--- src/rtl/yi_writer_s.sv ---
// yi_writer_s: packs a stream of Y elements (16/32/64-bit) into 64-bit AXI4
// single-beat writes starting at YVAL_BASE_ADDR, limiting bursts in flight
// to MAX_OUTSTANDING and reporting completion once every B response is back.
//
// Optional feature: define YI_WRITER_RESP_CHECK_EN to make Write_Err a sticky
// flag for non-OKAY B responses; otherwise bresp is ignored and Write_Err = 0.
//
// Ports
//   clk, rstn                 clock, synchronous active-low reset
//   Write_Begin/Write_Length  start pulse and element count (sampled on start)
//   Ctrl_sig_Yi               element size: 0=16b, 1=32b, 2/3=64b
//   Yi_valid/Yi_ready/Yi_data element stream, right-aligned in Yi_data
//   Write_Done, Write_Err     run complete, sticky response error
//   m_axi_Yi_aw*/w*/b*        AXI4 write master (single-beat INCR, 8 bytes)
//
// state | meaning
// IDLE  | waiting for Write_Begin after reset
// RUN   | accepting elements and issuing beats
// DRAIN | all beats issued, waiting for outstanding B responses
// DONE  | run complete, Write_Done high, new Write_Begin accepted
module yi_writer_s #(
  parameter logic [31:0] YVAL_BASE_ADDR  = 32'h4000_0000,
  parameter int unsigned MAX_OUTSTANDING = 8
) (
  input  logic        clk,
  input  logic        rstn,
  input  logic        Write_Begin,
  input  logic [31:0] Write_Length,
  input  logic [1:0]  Ctrl_sig_Yi,
  input  logic        Yi_valid,
  output logic        Yi_ready,
  input  logic [63:0] Yi_data,
  output logic        Write_Done,
  output logic        Write_Err,
  output logic        m_axi_Yi_awid,
  output logic [47:0] m_axi_Yi_awaddr,
  output logic [7:0]  m_axi_Yi_awlen,
  output logic [2:0]  m_axi_Yi_awsize,
  output logic [1:0]  m_axi_Yi_awburst,
  output logic        m_axi_Yi_awlock,
  output logic [3:0]  m_axi_Yi_awcache,
  output logic [2:0]  m_axi_Yi_awprot,
  output logic [3:0]  m_axi_Yi_awqos,
  output logic        m_axi_Yi_awvalid,
  input  logic        m_axi_Yi_awready,
  output logic [63:0] m_axi_Yi_wdata,
  output logic [7:0]  m_axi_Yi_wstrb,
  output logic        m_axi_Yi_wlast,
  output logic        m_axi_Yi_wvalid,
  input  logic        m_axi_Yi_wready,
  input  logic        m_axi_Yi_bid,
  input  logic [1:0]  m_axi_Yi_bresp,
  input  logic        m_axi_Yi_bvalid,
  output logic        m_axi_Yi_bready
);

  localparam logic [8:0] MAX_OUT = 9'(MAX_OUTSTANDING);

  typedef enum logic [1:0] {IDLE, RUN, DRAIN, DONE} state_t;

  state_t      state_q;
  logic [31:0] len_q;
  logic [31:0] i_q;
  logic [63:0] buf_q;
  logic [7:0]  strb_q;
  logic        pending_q;
  logic        last_q;
  logic        awvalid_q;
  logic        wvalid_q;
  logic        aw_done_q;
  logic        w_done_q;
  logic [47:0] awaddr_q;
  logic [7:0]  out_q;
  logic [7:0]  out_d;

  logic [1:0]  size_log2;
  logic [2:0]  lane_mask;
  logic [7:0]  elem_strb;
  logic [63:0] elem_mask;
  logic [2:0]  lane;
  logic [2:0]  byte_off;
  logic [63:0] lane_data;
  logic [7:0]  lane_strb;
  logic [31:0] i_next;
  logic        last_elem;
  logic        beat_full;
  logic [47:0] beat_addr_d;
  logic        begin_ok;
  logic        accept;
  logic        aw_fire;
  logic        w_fire;
  logic        issue;
  logic        b_evt;

  always_comb begin
    size_log2 = 2'd3;
    lane_mask = 3'b000;
    elem_strb = 8'hFF;
    elem_mask = {64{1'b1}};
    case (Ctrl_sig_Yi)
      2'd0: begin
        size_log2 = 2'd1;
        lane_mask = 3'b011;
        elem_strb = 8'h03;
        elem_mask = 64'h0000_0000_0000_FFFF;
      end
      2'd1: begin
        size_log2 = 2'd2;
        lane_mask = 3'b001;
        elem_strb = 8'h0F;
        elem_mask = 64'h0000_0000_FFFF_FFFF;
      end
      default: ;
    endcase
  end

  // Beats are 8-byte aligned, so the lane is simply the low index bits.
  assign lane        = i_q[2:0] & lane_mask;
  assign byte_off    = lane << size_log2;
  assign lane_data   = (Yi_data & elem_mask) << {byte_off, 3'b000};
  assign lane_strb   = elem_strb << byte_off;
  assign i_next      = i_q + 32'd1;
  assign last_elem   = (i_next == len_q);
  assign beat_full   = (lane == lane_mask);
  // Address of the beat holding element i equals that of its first element.
  assign beat_addr_d = 48'(YVAL_BASE_ADDR) + ((48'(i_q) << size_log2) & ~48'h7);

  assign begin_ok = Write_Begin & ((state_q == IDLE) | (state_q == DONE));
  assign accept   = Yi_valid & Yi_ready;
  assign aw_fire  = awvalid_q & m_axi_Yi_awready;
  assign w_fire   = wvalid_q & m_axi_Yi_wready;
  // A beat is issued once both channels have handshaken, in either order.
  assign issue    = pending_q & (aw_fire | aw_done_q) & (w_fire | w_done_q);
  assign b_evt    = m_axi_Yi_bvalid;

  always_comb begin
    out_d = out_q;
    if (issue & ~b_evt) begin
      out_d = out_q + 8'd1;
    end else if (~issue & b_evt & (out_q != 8'd0)) begin
      out_d = out_q - 8'd1;
    end
  end

  always_ff @(posedge clk) begin
    if (!rstn) begin
      state_q   <= IDLE;
      len_q     <= '0;
      i_q       <= '0;
      buf_q     <= '0;
      strb_q    <= '0;
      pending_q <= 1'b0;
      last_q    <= 1'b0;
      awvalid_q <= 1'b0;
      wvalid_q  <= 1'b0;
      aw_done_q <= 1'b0;
      w_done_q  <= 1'b0;
      awaddr_q  <= '0;
      out_q     <= '0;
    end else begin
      out_q <= out_d;
      case (state_q)
        IDLE, DONE: begin
          if (begin_ok) begin
            len_q     <= Write_Length;
            i_q       <= '0;
            buf_q     <= '0;
            strb_q    <= '0;
            pending_q <= 1'b0;
            last_q    <= 1'b0;
            state_q   <= (Write_Length == 32'd0) ? DONE : RUN;
          end
        end
        RUN: begin
          if (accept) begin
            buf_q  <= buf_q | lane_data;
            strb_q <= strb_q | lane_strb;
            i_q    <= i_next;
            if (beat_full | last_elem) begin
              pending_q <= 1'b1;
              last_q    <= last_elem;
              awvalid_q <= 1'b1;
              wvalid_q  <= 1'b1;
              aw_done_q <= 1'b0;
              w_done_q  <= 1'b0;
              awaddr_q  <= beat_addr_d;
            end
          end
          if (aw_fire) begin
            awvalid_q <= 1'b0;
            aw_done_q <= 1'b1;
          end
          if (w_fire) begin
            wvalid_q <= 1'b0;
            w_done_q <= 1'b1;
          end
          if (issue) begin
            pending_q <= 1'b0;
            aw_done_q <= 1'b0;
            w_done_q  <= 1'b0;
            buf_q     <= '0;
            strb_q    <= '0;
            if (last_q) begin
              state_q <= DRAIN;
            end
          end
        end
        DRAIN: begin
          if (out_q == 8'd0) begin
            state_q <= DONE;
          end
        end
        default: state_q <= IDLE;
      endcase
    end
  end

`ifdef YI_WRITER_RESP_CHECK_EN
  logic err_q;

  always_ff @(posedge clk) begin
    if (!rstn) begin
      err_q <= 1'b0;
    end else if (b_evt && (m_axi_Yi_bresp != 2'b00)) begin
      err_q <= 1'b1;
    end else if (begin_ok) begin
      err_q <= 1'b0;
    end
  end

  assign Write_Err = err_q;
`else
  assign Write_Err = 1'b0;
`endif

  // Response ID is always 0 and bresp only matters with the error check.
  logic unused_inputs;
  assign unused_inputs = ^{m_axi_Yi_bid, m_axi_Yi_bresp};

  assign Yi_ready   = (state_q == RUN) & ~pending_q & ({1'b0, out_q} < MAX_OUT);
  assign Write_Done = (state_q == DONE);

  assign m_axi_Yi_awid    = 1'b0;
  assign m_axi_Yi_awaddr  = awaddr_q;
  assign m_axi_Yi_awlen   = 8'd0;
  assign m_axi_Yi_awsize  = 3'd3;
  assign m_axi_Yi_awburst = 2'b01;
  assign m_axi_Yi_awlock  = 1'b0;
  assign m_axi_Yi_awcache = 4'b0011;
  assign m_axi_Yi_awprot  = 3'd0;
  assign m_axi_Yi_awqos   = 4'd0;
  assign m_axi_Yi_awvalid = awvalid_q;
  assign m_axi_Yi_wdata   = buf_q;
  assign m_axi_Yi_wstrb   = strb_q;
  assign m_axi_Yi_wlast   = 1'b1;
  assign m_axi_Yi_wvalid  = wvalid_q;
  assign m_axi_Yi_bready  = 1'b1;

endmodule

--- config.mk ---
export PLATFORM = ihp-sg13g2
export DESIGN_NAME = yi_writer_s
export DESIGN_NICKNAME = d
export VERILOG_FILES = /design/src/rtl/yi_writer_s.sv
export SDC_FILE = /design/constraint.sdc
export NUM_CORES = 1
export LEC_CHECK = 0
export ABC_AREA = 1
export BUFFER_PORTS_ARGS = -buffer_cell sg13g2_buf_2
export CAP_MARGIN = 20
export CORE_MARGIN = 20
export CORE_UTILIZATION = 60
export DETAILED_ROUTE_END_ITERATION = 10
export PLACE_DENSITY = 0.89
export SLEW_MARGIN = 40
export SYNTH_ARGS = -nofsm -noshare
export SYNTH_HDL_FRONTEND = slang
export SYNTH_SLANG_ARGS = --single-unit
--- constraint.sdc ---
create_clock -name clk -period 5 [get_ports clk]
set_input_delay 0.5 -clock clk [delete_from_list [all_inputs] [get_ports clk]]
set_output_delay 0.5 -clock clk [all_outputs]
set_load 0.01 [all_outputs]
==> metrics.md, run 1 <==
| Metric | Value |
|---|---|
| Max Clk Rate | 241 MHz |
| Final Skew | 0.0235 ns |
| Power consumption | 4.85 mW |
| TritonCTS clock tree | built |
| Routed vias/inst | 5.62 |
| Multi-input gate area in the final layout | 0.00766 mm² |
| Cell chosen for the clock root | buf_8 |
| First-pass GRT wire length | 67.9 mm |
| VDD IR-drop max | 0.00357 V |
| Slowest cell on crit path | nand4_1 |
| CTS clock-pin slew for the worst setup and hold paths | 0.03 ns |
| CP startpoint kind | flip-flop |
| Cell with the most instances after synthesis | nand2_1 |
| GRT Util Overall | 12.4% |
| Most used flip-flop cell after synthesis | dfrbpq_1 |
| Violations in the final reports | fanout limit |
| Maximum number of pins on one net before global-route repair | 17 |
| Sum of negative setup slack | 0 ns |
| Number of buffer and inverter stages on the critical path | 4 |
| Number of gates resized after cts | 0 |
| Hold violation count in the final report | 0 |
| Core ar. | 0.0307 mm² |
| Most instantiated cells after synthesis | 211 x nand2_1, 185 x dfrbpq_1, 150 x inv_1 |
| XOR/XNOR share of the synthesized area | 2.77% |
| Portion of the post-synthesis area used by sequential elements | 48.1% |
| Register bit count reported by yosys | 185 |
| Critical path class | flip-flop to flip-flop |
| Layout area overhead | 24.1% |
| Final antenna diode count | 0 |
| I/O Buffers | 213 |
| Unrepaired setup endpoints after global routing | no |
| Top cells by area in the synthesized netlist | dfrbpq_1 48%, nand2_1 8.1%, a21oi_1 7.1%, nor2_1 5.7%, buf_1 4.7% |
| Number of global-route vias before repair | 9,763 |
| Required time of the critical path | 5.24 ns |
| Pin slew with the least headroom to its limit | 0.329 ns |
| DRT iter0 DRCs | 662 |
| Max Fanout on Critical Path | 8 |
| Maximum clock path buffer count | 3 |
| Half-perimeter wire length after detailed placement | 35.5 mm |
| Well tap count | 0 |
| Ratio of cells with drive above 1 in the final layout | 15.9% |
| Max-fanout violation count | 1 |
| Max transition margin | 86.9% |
| Highest cell delay on the worst timing path | 0.32 ns |
| Critical-path cell list | nand3_1, nor3_2, nand4_1, nor3_2, nand4_1, nor3_2, nand4_1, nor3_2, nand4_1, nor2b_2, nand3b_1, nand2b_1, nand2_2, xnor2_1, nor2_2, nand3_1, nand2_2, nand2_2, inv_4, buf_2, buf_1, buf_1, nor2_1, nor3_1 |
| Final period demand of the worst path | 4.14 ns |
| Insertion delay to the later sink of the worst-skew pair | 0.38 ns |
| Hold WC Path Type | flip-flop to flip-flop |
| Routability Congestion | 0.618 |
| Antenna violations before repair | 0 |
| Area fraction in compound gates after synthesis | 14.2% |
| DRC violation count after routing | 0 |
| # Max-Cap Violations | 0 |
| Synth Area per Inst | 14.0 µm² |
| Outcome | complete, but fails checks |
| # setup viols final | 0 |
| Final Net Count | 1,899 |
| WP data arrival | 4.38 ns |
| Cell type with the highest aggregate area in the netlist | dfrbpq_1 |
| Combinational family with the most area after synthesis | simple AND/OR/NAND/NOR gates |
| Final Max Tran Viols | 0 |
| Post-route fraction of the period consumed by the critical path | 82.8% |
| Setup fix buffers added after clock tree synthesis | 0 |
| Hold-fix buffer count after cts | 0 |
| Summed instance area of the synthesized netlist | 0.0188 mm² |
| Sequential Area | 0.00906 mm² |
| Residual overflow from global routing | 0 |
| Width of the die | 217 µm |
| Row Count | 46 |
| DR pass1 iterations | 5 |
| IO Pins | 261 |
| Number of filler instances in the final layout | 1,327 |
| Distinct cell type count after synthesis | 33 |
| TritonCTS sink count | 185 |
| H-tree lvl count | 5 |
| Count of vias placed by the detailed router | 10,100 |
| Static Leakage | 610 nW |
| Full die area | 0.0472 mm² |
| Per-cell routed wire length | 24.8 µm |
| Number of buffers inserted during clock tree synthesis | 49 |
| DRT Wirelength | 44.5 mm |
| Vertical die dimension | 217 µm |
| Starting density of the core | 61.3% |
| Number of synthesis warnings | 1 |
| Multiplexer fraction of the synthesized cell area | 0% |
| Worst setup EP type | flip-flop |
| Synthesized-area fraction occupied by and/or/nand/nor cells | 23.7% |
| Top cell type's share of synthesized area | 48.1% |
| Post-Synthesis Cells | 1,349 |
| Family with the most delay on the worst path | simple AND/OR/NAND/NOR gates |
| Post-route antenna net violation count | 0 |
| Total power density per cell area | 207 mW/mm² |
==> final timing paths <==
| kind | slack, ns | depth (start not counted) | from | endpoint |
|---|---|---|---|---|
| min | 0.28 | 2 | m_axi_Yi_wdata[49]$_SDFFE_PN0P_ | m_axi_Yi_wdata[49]$_SDFFE_PN0P_ |
| max | 0.86 | 24 | i_q[1]$_SDFFE_PN0P_ | m_axi_Yi_awaddr[7]$_SDFFE_PN0P_ |
| max reg2reg | 0.86 | 24 | i_q[1]$_SDFFE_PN0P_ | m_axi_Yi_awaddr[7]$_SDFFE_PN0P_ |
| min reg2reg | 0.28 | 2 | m_axi_Yi_wdata[49]$_SDFFE_PN0P_ | m_axi_Yi_wdata[49]$_SDFFE_PN0P_ |
==> logic make-up after synthesis <==
| logic type | after synthesis |
|---|---|
| AOI/OAI and AO/OA | 280 |
| xor gates and xnor gates | 36 |
| buffers and inverters | 296 |
| DFF | 185 |
| other | 2 |
| and+or+nand+nor | 550 |
==> per-layer routing <==
metal	part of all wire, %	wire, µm	track usage [%]	up-vias
Metal5	0.15	68	0	-
Metal4	5.8	2580	0.140	7
Metal3	41	18300	18.0	428
Metal2	53	23500	33.1	4516
Metal1	-	-	-	5140
==> placed cells by master (no fill, tap or decap), drive strengths merged, types with 13 or more instances in the layout <==
cell type / n
nor2: 152
dfrbpq: 185
tielo: 37
nand3: 76
tiehi: 192
nand2b: 27
o21ai: 76
a22oi: 46
buf: 357
a21oi: 150
nand2: 217
inv: 159
nor3: 40
nor2b: 13
xnor2: 29
==> state kept, by name (all words and copies together) (netlist names), 2 cells and up <==
register and flops:
len_q 32, m_axi_Yi_wstrb 8, out_q 8, i_q 32, m_axi_Yi_wdata 64, state_q 2
m_axi_Yi_awaddr 33
==> metrics by stage <==
| stage | cells | setup slack, ns | util [%] | instance area (µm²) | hold slack [ns] |
|---|---|---|---|---|---|
| after floorplan | 1576 | 2.33 | - | 20500 | 0.272 |
| after global placement | 1740 | 1.19 | 71.1 | 21800 | 0.270 |
| after detailed placement | 1740 | 0.961 | 71.1 | 21800 | 0.274 |
| after CTS | 1796 | 0.866 | 76.1 | 23400 | 0.282 |
| after global routing | 1796 | 0.491 | 76.1 | 23400 | 0.275 |
| final | 1796 | 0.858 | 76.1 | 23400 | 0.280 |
==> final cells by class <==
class,count,area share (%)
Multi-Input combinational cell,866,32.7
Sequential cell,185,38.8
Clock buffer,49,6.43
Tie cell,229,7.11
Inverter,152,3.57
Timing Repair Buffer,308,11.2
Clock inverter,7,0.163
==> report_power, final <==
part | internal (mW) | switching [mW]
combinational | 0.331 | 0.621
sequential | 2.36 | 0.104
clock | 0.954 | 0.473
total | 3.65 | 1.20
==> tightest hold or removal path: stages (launching register included) <==
cell and delay [ns]:
dfrbpq_1 0.17, a21oi_1 0.04, nor2_1 0.03
No activity file was read; power rests on OpenSTA's default activity.
==> run 2, diff against run 1 <==
Settings changed: CORE_UTILIZATION 60 to 50, PLACE_DENSITY 0.89 to 0.79.
Clock period 5 ns to 3.5 ns, I/O delays scaled along.
==> run 2 against run 1 <==
Effect of this change:
- highest routed layer unchanged
- clock skew shrank 0.0079 ns
- critical path depth rose by 1
- the flow still finishes with violations (fanout limit)
- routed wire length shrank 3.1%
- design area increased by 0.62%
==> metrics.md, run 2 (synthesized netlist as in run 1, its figures left out) <==
| Metric | Value |
|---|---|
| Outcome | complete, but fails checks |
| Violations in the final reports | fanout limit |
| Row Count | 50 |
| Post-route fraction of the period consumed by the critical path | 92.3% |
| DRT iter0 DRCs | 471 |
| Highest cell delay on the worst timing path | 0.25 ns |
| CP startpoint kind | flip-flop |
| Final Max Tran Viols | 0 |
| Family with the most delay on the worst path | simple AND/OR/NAND/NOR gates |
| Final Net Count | 1,916 |
| Most frequent cells in the layout | 218 x buf_2, 211 x nand2_1, 192 x tiehi |
| Cell chosen for the clock root | buf_8 |
| Maximum number of pins on one net before global-route repair | 17 |
| Final period demand of the worst path | 3.23 ns |
| Static Leakage | 937 nW |
| Final antenna diode count | 0 |
| Most common cell after layout, fill and taps aside | buf_2 |
| Insertion delay to the later sink of the worst-skew pair | 0.38 ns |
| H-tree lvl count | 5 |
| Required time of the critical path | 3.76 ns |
| DR pass1 iterations | 4 |
| Slack of the critical path | 0.270 ns |
| Number of buffers inserted during clock tree synthesis | 49 |
| Number of filler instances in the final layout | 1,967 |
| DRC violation count after routing | 0 |
| Routed vias/inst | 5.31 |
| Width of the die | 234 µm |
| VDD IR-drop max | 0.00575 V |
| # Max-Cap Violations | 0 |
| Hold-fix buffer count after cts | 0 |
| First-pass GRT wire length | 65.5 mm |
| TritonCTS sink count | 185 |
| Full die area | 0.0548 mm² |
| Critical path class | flip-flop to flip-flop |
| Per-cell routed wire length | 23.8 µm |
| Number of cells in the finished layout apart from fillers | 1,813 |
| Half-perimeter wire length after detailed placement | 35.3 mm |
| Number of global-route vias before repair | 9,870 |
| Well tap count | 0 |
| Pin slew with the least headroom to its limit | 0.443 ns |
| Slowest cell on crit path | dfrbpq_1 |
| Starting density of the core | 51.4% |
| Hold violation count in the final report | 0 |
| Sum of negative setup slack | 0 ns |
| Routability Congestion | 0.627 |
| Post-route antenna net violation count | 0 |
| Flip-flop count of the largest register, all copies and words added | 64 |
| Layout area overhead | 24.9% |
| Total power density per cell area | 293 mW/mm² |
| IO Pins | 261 |
| Placed Cells | 1,748 |
| Maximum clock path buffer count | 3 |
| I/O Buffers | 213 |
| Max transition margin | 82.3% |
| TritonCTS clock tree | built |
| Max Fanout on Critical Path | 8 |
| # setup viols final | 0 |
| WP data arrival | 3.49 ns |
| Ratio of cells with drive above 1 in the final layout | 16.1% |
| Number of buffer and inverter stages on the critical path | 5 |
| Antenna violations before repair | 0 |
| Worst Setup Slack post-DPL | 0.235 ns |
| Worst setup EP type | flip-flop |
| Final Skew | 0.0156 ns |
| Max-fanout violation count | 1 |
| Count of vias placed by the detailed router | 9,622 |
| Core ar. | 0.0367 mm² |
| Residual overflow from global routing | 0 |
| DRT Wirelength | 43.1 mm |
| Hold WC Path Type | input pin to flip-flop |
| Vertical die dimension | 234 µm |
| GRT Util Overall | 10.2% |
| Cell occurring most often along the worst timing path | nor3_2 |
| Max Clk Rate | 310 MHz |
| CTS clock-pin slew for the worst setup and hold paths | 0.03 ns |
[run 2: worst paths after layout]
path / startpoint / endpoint / slack [ns] / cells past startpoint
setup / recovery: i_q[2]$_SDFFE_PN0P_ / m_axi_Yi_awaddr[29]$_SDFFE_PN0P_ / 0.27 / 25
hold / removal: Yi_data[10] / m_axi_Yi_wdata[42]$_SDFFE_PN0P_ / 0.18 / 3
setup reg to reg: i_q[2]$_SDFFE_PN0P_ / m_axi_Yi_awaddr[29]$_SDFFE_PN0P_ / 0.27 / 25
hold reg to reg: m_axi_Yi_wdata[48]$_SDFFE_PN0P_ / m_axi_Yi_wdata[48]$_SDFFE_PN0P_ / 0.28 / 2
[run 2: area by class of cell]
| class | instances | area [µm²] | area share (%) |
|---|---|---|---|
| Clock buffer | 49 | 1500 | 6.39 |
| Clock inverter | 7 | 38.1 | 0.162 |
| Inverter | 152 | 835 | 3.55 |
| Multi-Input combinational cell | 866 | 7660 | 32.6 |
| Sequential cell | 185 | 9060 | 38.5 |
| Tie cell | 229 | 1660 | 7.06 |
| Timing Repair Buffer | 325 | 2760 | 11.7 |
[run 2: power by group]
part | switching, mW | internal, mW
Sequential | 0.142 | 3.38
Clock | 0.662 | 1.36
Combinational | 0.871 | 0.477
Total | 1.68 | 5.21
[run 2: per-layer routing]
| metal | track usage [%] | routed length (µm) | up-vias |
|---|---|---|---|
| Metal5 | 0 | 11 | - |
| Metal1 | - | - | 5175 |
| Metal3 | 16.8 | 19600 | 224 |
| Metal2 | 24.9 | 22100 | 4220 |
| Metal4 | 0.184 | 1460 | 3 |
[run 2: repair_timing]
item / in CTS / in global routing
resized for setup: 0 / 1
setup endpoints to repair: 0 / 37
setup buffers: 0 / 9
[run 2: stage by stage]
| stage | hold WS, ns | instance area [µm²] | utilization [%] | power [mW] |
|---|---|---|---|---|
| after global placement | 0.270 | 21900 | 59.8 | 4.82 |
| after floorplan | 0.272 | 20500 | - | 4.40 |
| after detailed placement | 0.276 | 21900 | 59.8 | 4.87 |
| after CTS | 0.146 | 23500 | 64.0 | 6.91 |
| final | 0.177 | 23500 | 64.2 | 6.89 |
| after global routing | 0.144 | 23500 | 64.2 | 7.20 |
[run 2: worst reg2reg max path, stage by stage, from the launching register on]
cell	delay, ns
dfrbpq_1	0.25
nand3_1	0.15
nor3_2	0.09
nand4_1	0.09
buf_2	0.11
nor3_2	0.10
nand4_1	0.18
nor3_2	0.14
nand4_1	0.11
buf_1	0.14
nor3_2	0.11
nand4_1	0.20
nor2b_2	0.16
nand3_1	0.15
buf_1	0.10
nand2_1	0.06
xnor2_1	0.08
nor3_2	0.11
nand3_1	0.17
nand2_2	0.07
nand2_2	0.12
buf_2	0.15
buf_2	0.14
nor2_2	0.07
a21oi_2	0.04
nor2_2	0.05
==> run 3, diff against run 2 <==
Clock period 3.5 ns to 2.85 ns, I/O delays scaled along.
==> run 3 against run 2 <==
Effect of this change:
- the run ends with fanout limit, setup timing unresolved
- utilization rose by 2.5 points
- via count rose by 4.6%
- register-to-register slack got worse by 0.45 ns
- first-iteration DRC count grew 15%
- final cell count grew 5.3%
- combinational power is 29% higher
- setup slack lost 0.45 ns
- routed wire length rose by 4.2%
- global-route usage increased by 0.52 points
- fmax rose by 6.7%
- design area is 4.0% higher
- clock power grew 24%
==> metrics.md, run 3 (synthesized netlist as in run 1, its figures left out) <==
| Metric | Value |
|---|---|
| Residual overflow from global routing | 0 |
| Number of buffer and inverter stages on the critical path | 28 |
| Cell occurring most often along the worst timing path | buf_1 |
| Most frequent cells in the layout | 223 x buf_2, 207 x nand2_1, 192 x tiehi |
| Final Net Count | 2,012 |
| Number of buffers inserted during clock tree synthesis | 49 |
| Final Max Tran Viols | 0 |
| Routed vias/inst | 5.27 |
| Max-fanout violation count | 1 |
| Ratio of cells with drive above 1 in the final layout | 17.7% |
| TritonCTS clock tree | built |
| Row Count | 50 |
| Max Clk Rate | 330 MHz |
| Critical path class | flip-flop to flip-flop |
| Post-route fraction of the period consumed by the critical path | 106% |
| Flip-flop count of the largest register, all copies and words added | 64 |
| Required time of the critical path | 3.10 ns |
| Hold_sp | Yi_data[1] |
| Core ar. | 0.0367 mm² |
| Number of gates on the worst path with buffers counted | 37 |
| Sequential Area | 0.00907 mm² |
| Static Leakage | 898 nW |
| H-tree lvl count | 5 |
| CTS clock-pin slew for the worst setup and hold paths | 0.03 ns |
| I/O Buffers | 213 |
| # setup viols final | 40 |
| Fraction of the core area covered by cells at the end of the flow | 66.7% |
| Final Skew | 0.00547 ns |
| Max Fanout on Critical Path | 4 |
| Total power density per cell area | 350 mW/mm² |
| VDD IR-drop max | 0.00702 V |
| Insertion delay to the later sink of the worst-skew pair | 0.37 ns |
| Well tap count | 0 |
| Final antenna diode count | 0 |
| Slowest cell on crit path | dfrbpq_2 |
| TritonCTS sink count | 185 |
| Full die area | 0.0548 mm² |
| Worst Reg2Reg Path Length in Cells | 37 |
| IO Pins | 261 |
| Startpoint of the worst register-to-register path | i_q[0]$_SDFFE_PN0P_ |
| Slack of the critical path | -0.179 ns |
| Slack of the worst reg-to-reg path | -0.18 ns |
| Worst setup EP type | flip-flop |
| Routability Congestion | 0.624 |
| Half-perimeter wire length after detailed placement | 35.6 mm |
| Starting density of the core | 51.4% |
| Hold WC Path Type | input pin to flip-flop |
| Family with the most delay on the worst path | buffers and inverters |
| Power consumption | 8.56 mW |
| Violations in the final reports | fanout limit, setup timing |
| Multi-input gate area in the final layout | 0.00780 mm² |
| DRT iter0 DRCs | 544 |
| Maximum clock path buffer count | 3 |
| DRT Wirelength | 44.9 mm |
| DRC violation count after routing | 0 |
| Max transition margin | 83.0% |
| Post-route antenna net violation count | 0 |
| Pin slew with the least headroom to its limit | 0.425 ns |
| Vertical die dimension | 234 µm |
| Number of global-route vias before repair | 10,400 |
| Most common cell after layout, fill and taps aside | buf_2 |
| # Max-Cap Violations | 0 |
| Worst R2R End | i_q[11]$_SDFFE_PN0P_ |
| Maximum number of pins on one net before global-route repair | 17 |
| Width of the die | 234 µm |
| Critical Path Start | i_q[0]$_SDFFE_PN0P_ |
| GRT Util Overall | 10.8% |
| CP startpoint kind | flip-flop |
| Hold violation count in the final report | 0 |
| Cell chosen for the clock root | buf_8 |
| Final period demand of the worst path | 3.03 ns |
| Outcome | complete, but fails checks |
| Per-cell routed wire length | 23.5 µm |
| Count of vias placed by the detailed router | 10,100 |
| DR pass1 iterations | 5 |
| Worst Setup Slack post-DPL | -0.126 ns |
| First-pass GRT wire length | 68.9 mm |
| Layout area overhead | 29.9% |
| Highest cell delay on the worst timing path | 0.20 ns |
| Capturing instance or port of the critical path | i_q[11]$_SDFFE_PN0P_ |
| Antenna violations before repair | 0 |
| WP data arrival | 3.28 ns |
| Number of filler instances in the final layout | 1,856 |
| Unrepaired setup endpoints after global routing | yes |
## run 3: changes by cell type in the layout (fill, tap and decap cells not counted), sizes merged
cell  previous run  this run
buf            374       470
## run 3: how the worst min path moves through the flow
stage	to	slack [ns]	depth (start not counted)
floorplan	w_done_q$_SDFFE_PN0P_	0.27	2
global placement	m_axi_Yi_wdata[0]$_SDFFE_PN0P_	0.27	2
detailed placement	m_axi_Yi_wdata[0]$_SDFFE_PN0P_	0.28	2
CTS	len_q[10]$_SDFFE_PN0P_	0.09	3
global route	len_q[10]$_SDFFE_PN0P_	0.09	3
finish	m_axi_Yi_wdata[1]$_SDFFE_PN0P_	0.12	3
## run 3: layout make-up
type | instances | share of cell area (%)
inverter | 152 | 3.43
timing repair buffer | 421 | 14.5
clock buffer | 49 | 6.15
clock inverter | 7 | 0.156
tie | 229 | 6.80
sequential | 185 | 37.1
multi-input combinational | 866 | 31.9
## run 3: timing repair
item	CTS	global route
setup endpoints to repair	39	40
cloned	0	0
hold buffers	0	0
pin swaps	12	14
setup buffers	35	12
resized for setup	30	14
## run 3: worst reg2reg max path: cells and delay by family, from the launching register on
kind / cells / stage delay, ns
buffers and inverters: 28 / 1.85
AND/OR/NAND/NOR: 8 / 0.78
flip-flops: 1 / 0.20
AO/OA/AOI/OAI: 1 / 0.05
## run 3: routing by layer
metal,routed length (µm),global-route usage [%],vias to the layer above
Metal5,26,0,-
Metal4,1950,0.592,4
Metal3,19900,17.4,279
Metal2,23000,26.0,4421
Metal1,-,-,5361
## run 3: power breakdown
group          internal [mW]  switching, mW
clock network           1.67          0.829
registers               4.15          0.171
logic                  0.627           1.11
total                   6.45           2.11
## run 3: through the flow
| step | setup TNS [ns] | instances | area (µm²) | hold WS, ns |
|---|---|---|---|---|
| 2_1_floorplan | 0 | 1576 | 20500 | 0.272 |
| 3_5_place_dp | -3.92 | 1808 | 22400 | 0.275 |
| 6_report | -4.91 | 1909 | 24500 | 0.116 |
| 4_1_cts | -0.769 | 1899 | 24300 | 0.0929 |
| 3_3_place_gp | -0.317 | 1808 | 22400 | 0.270 |
| 5_1_grt | -15.67 | 1909 | 24500 | 0.0896 |
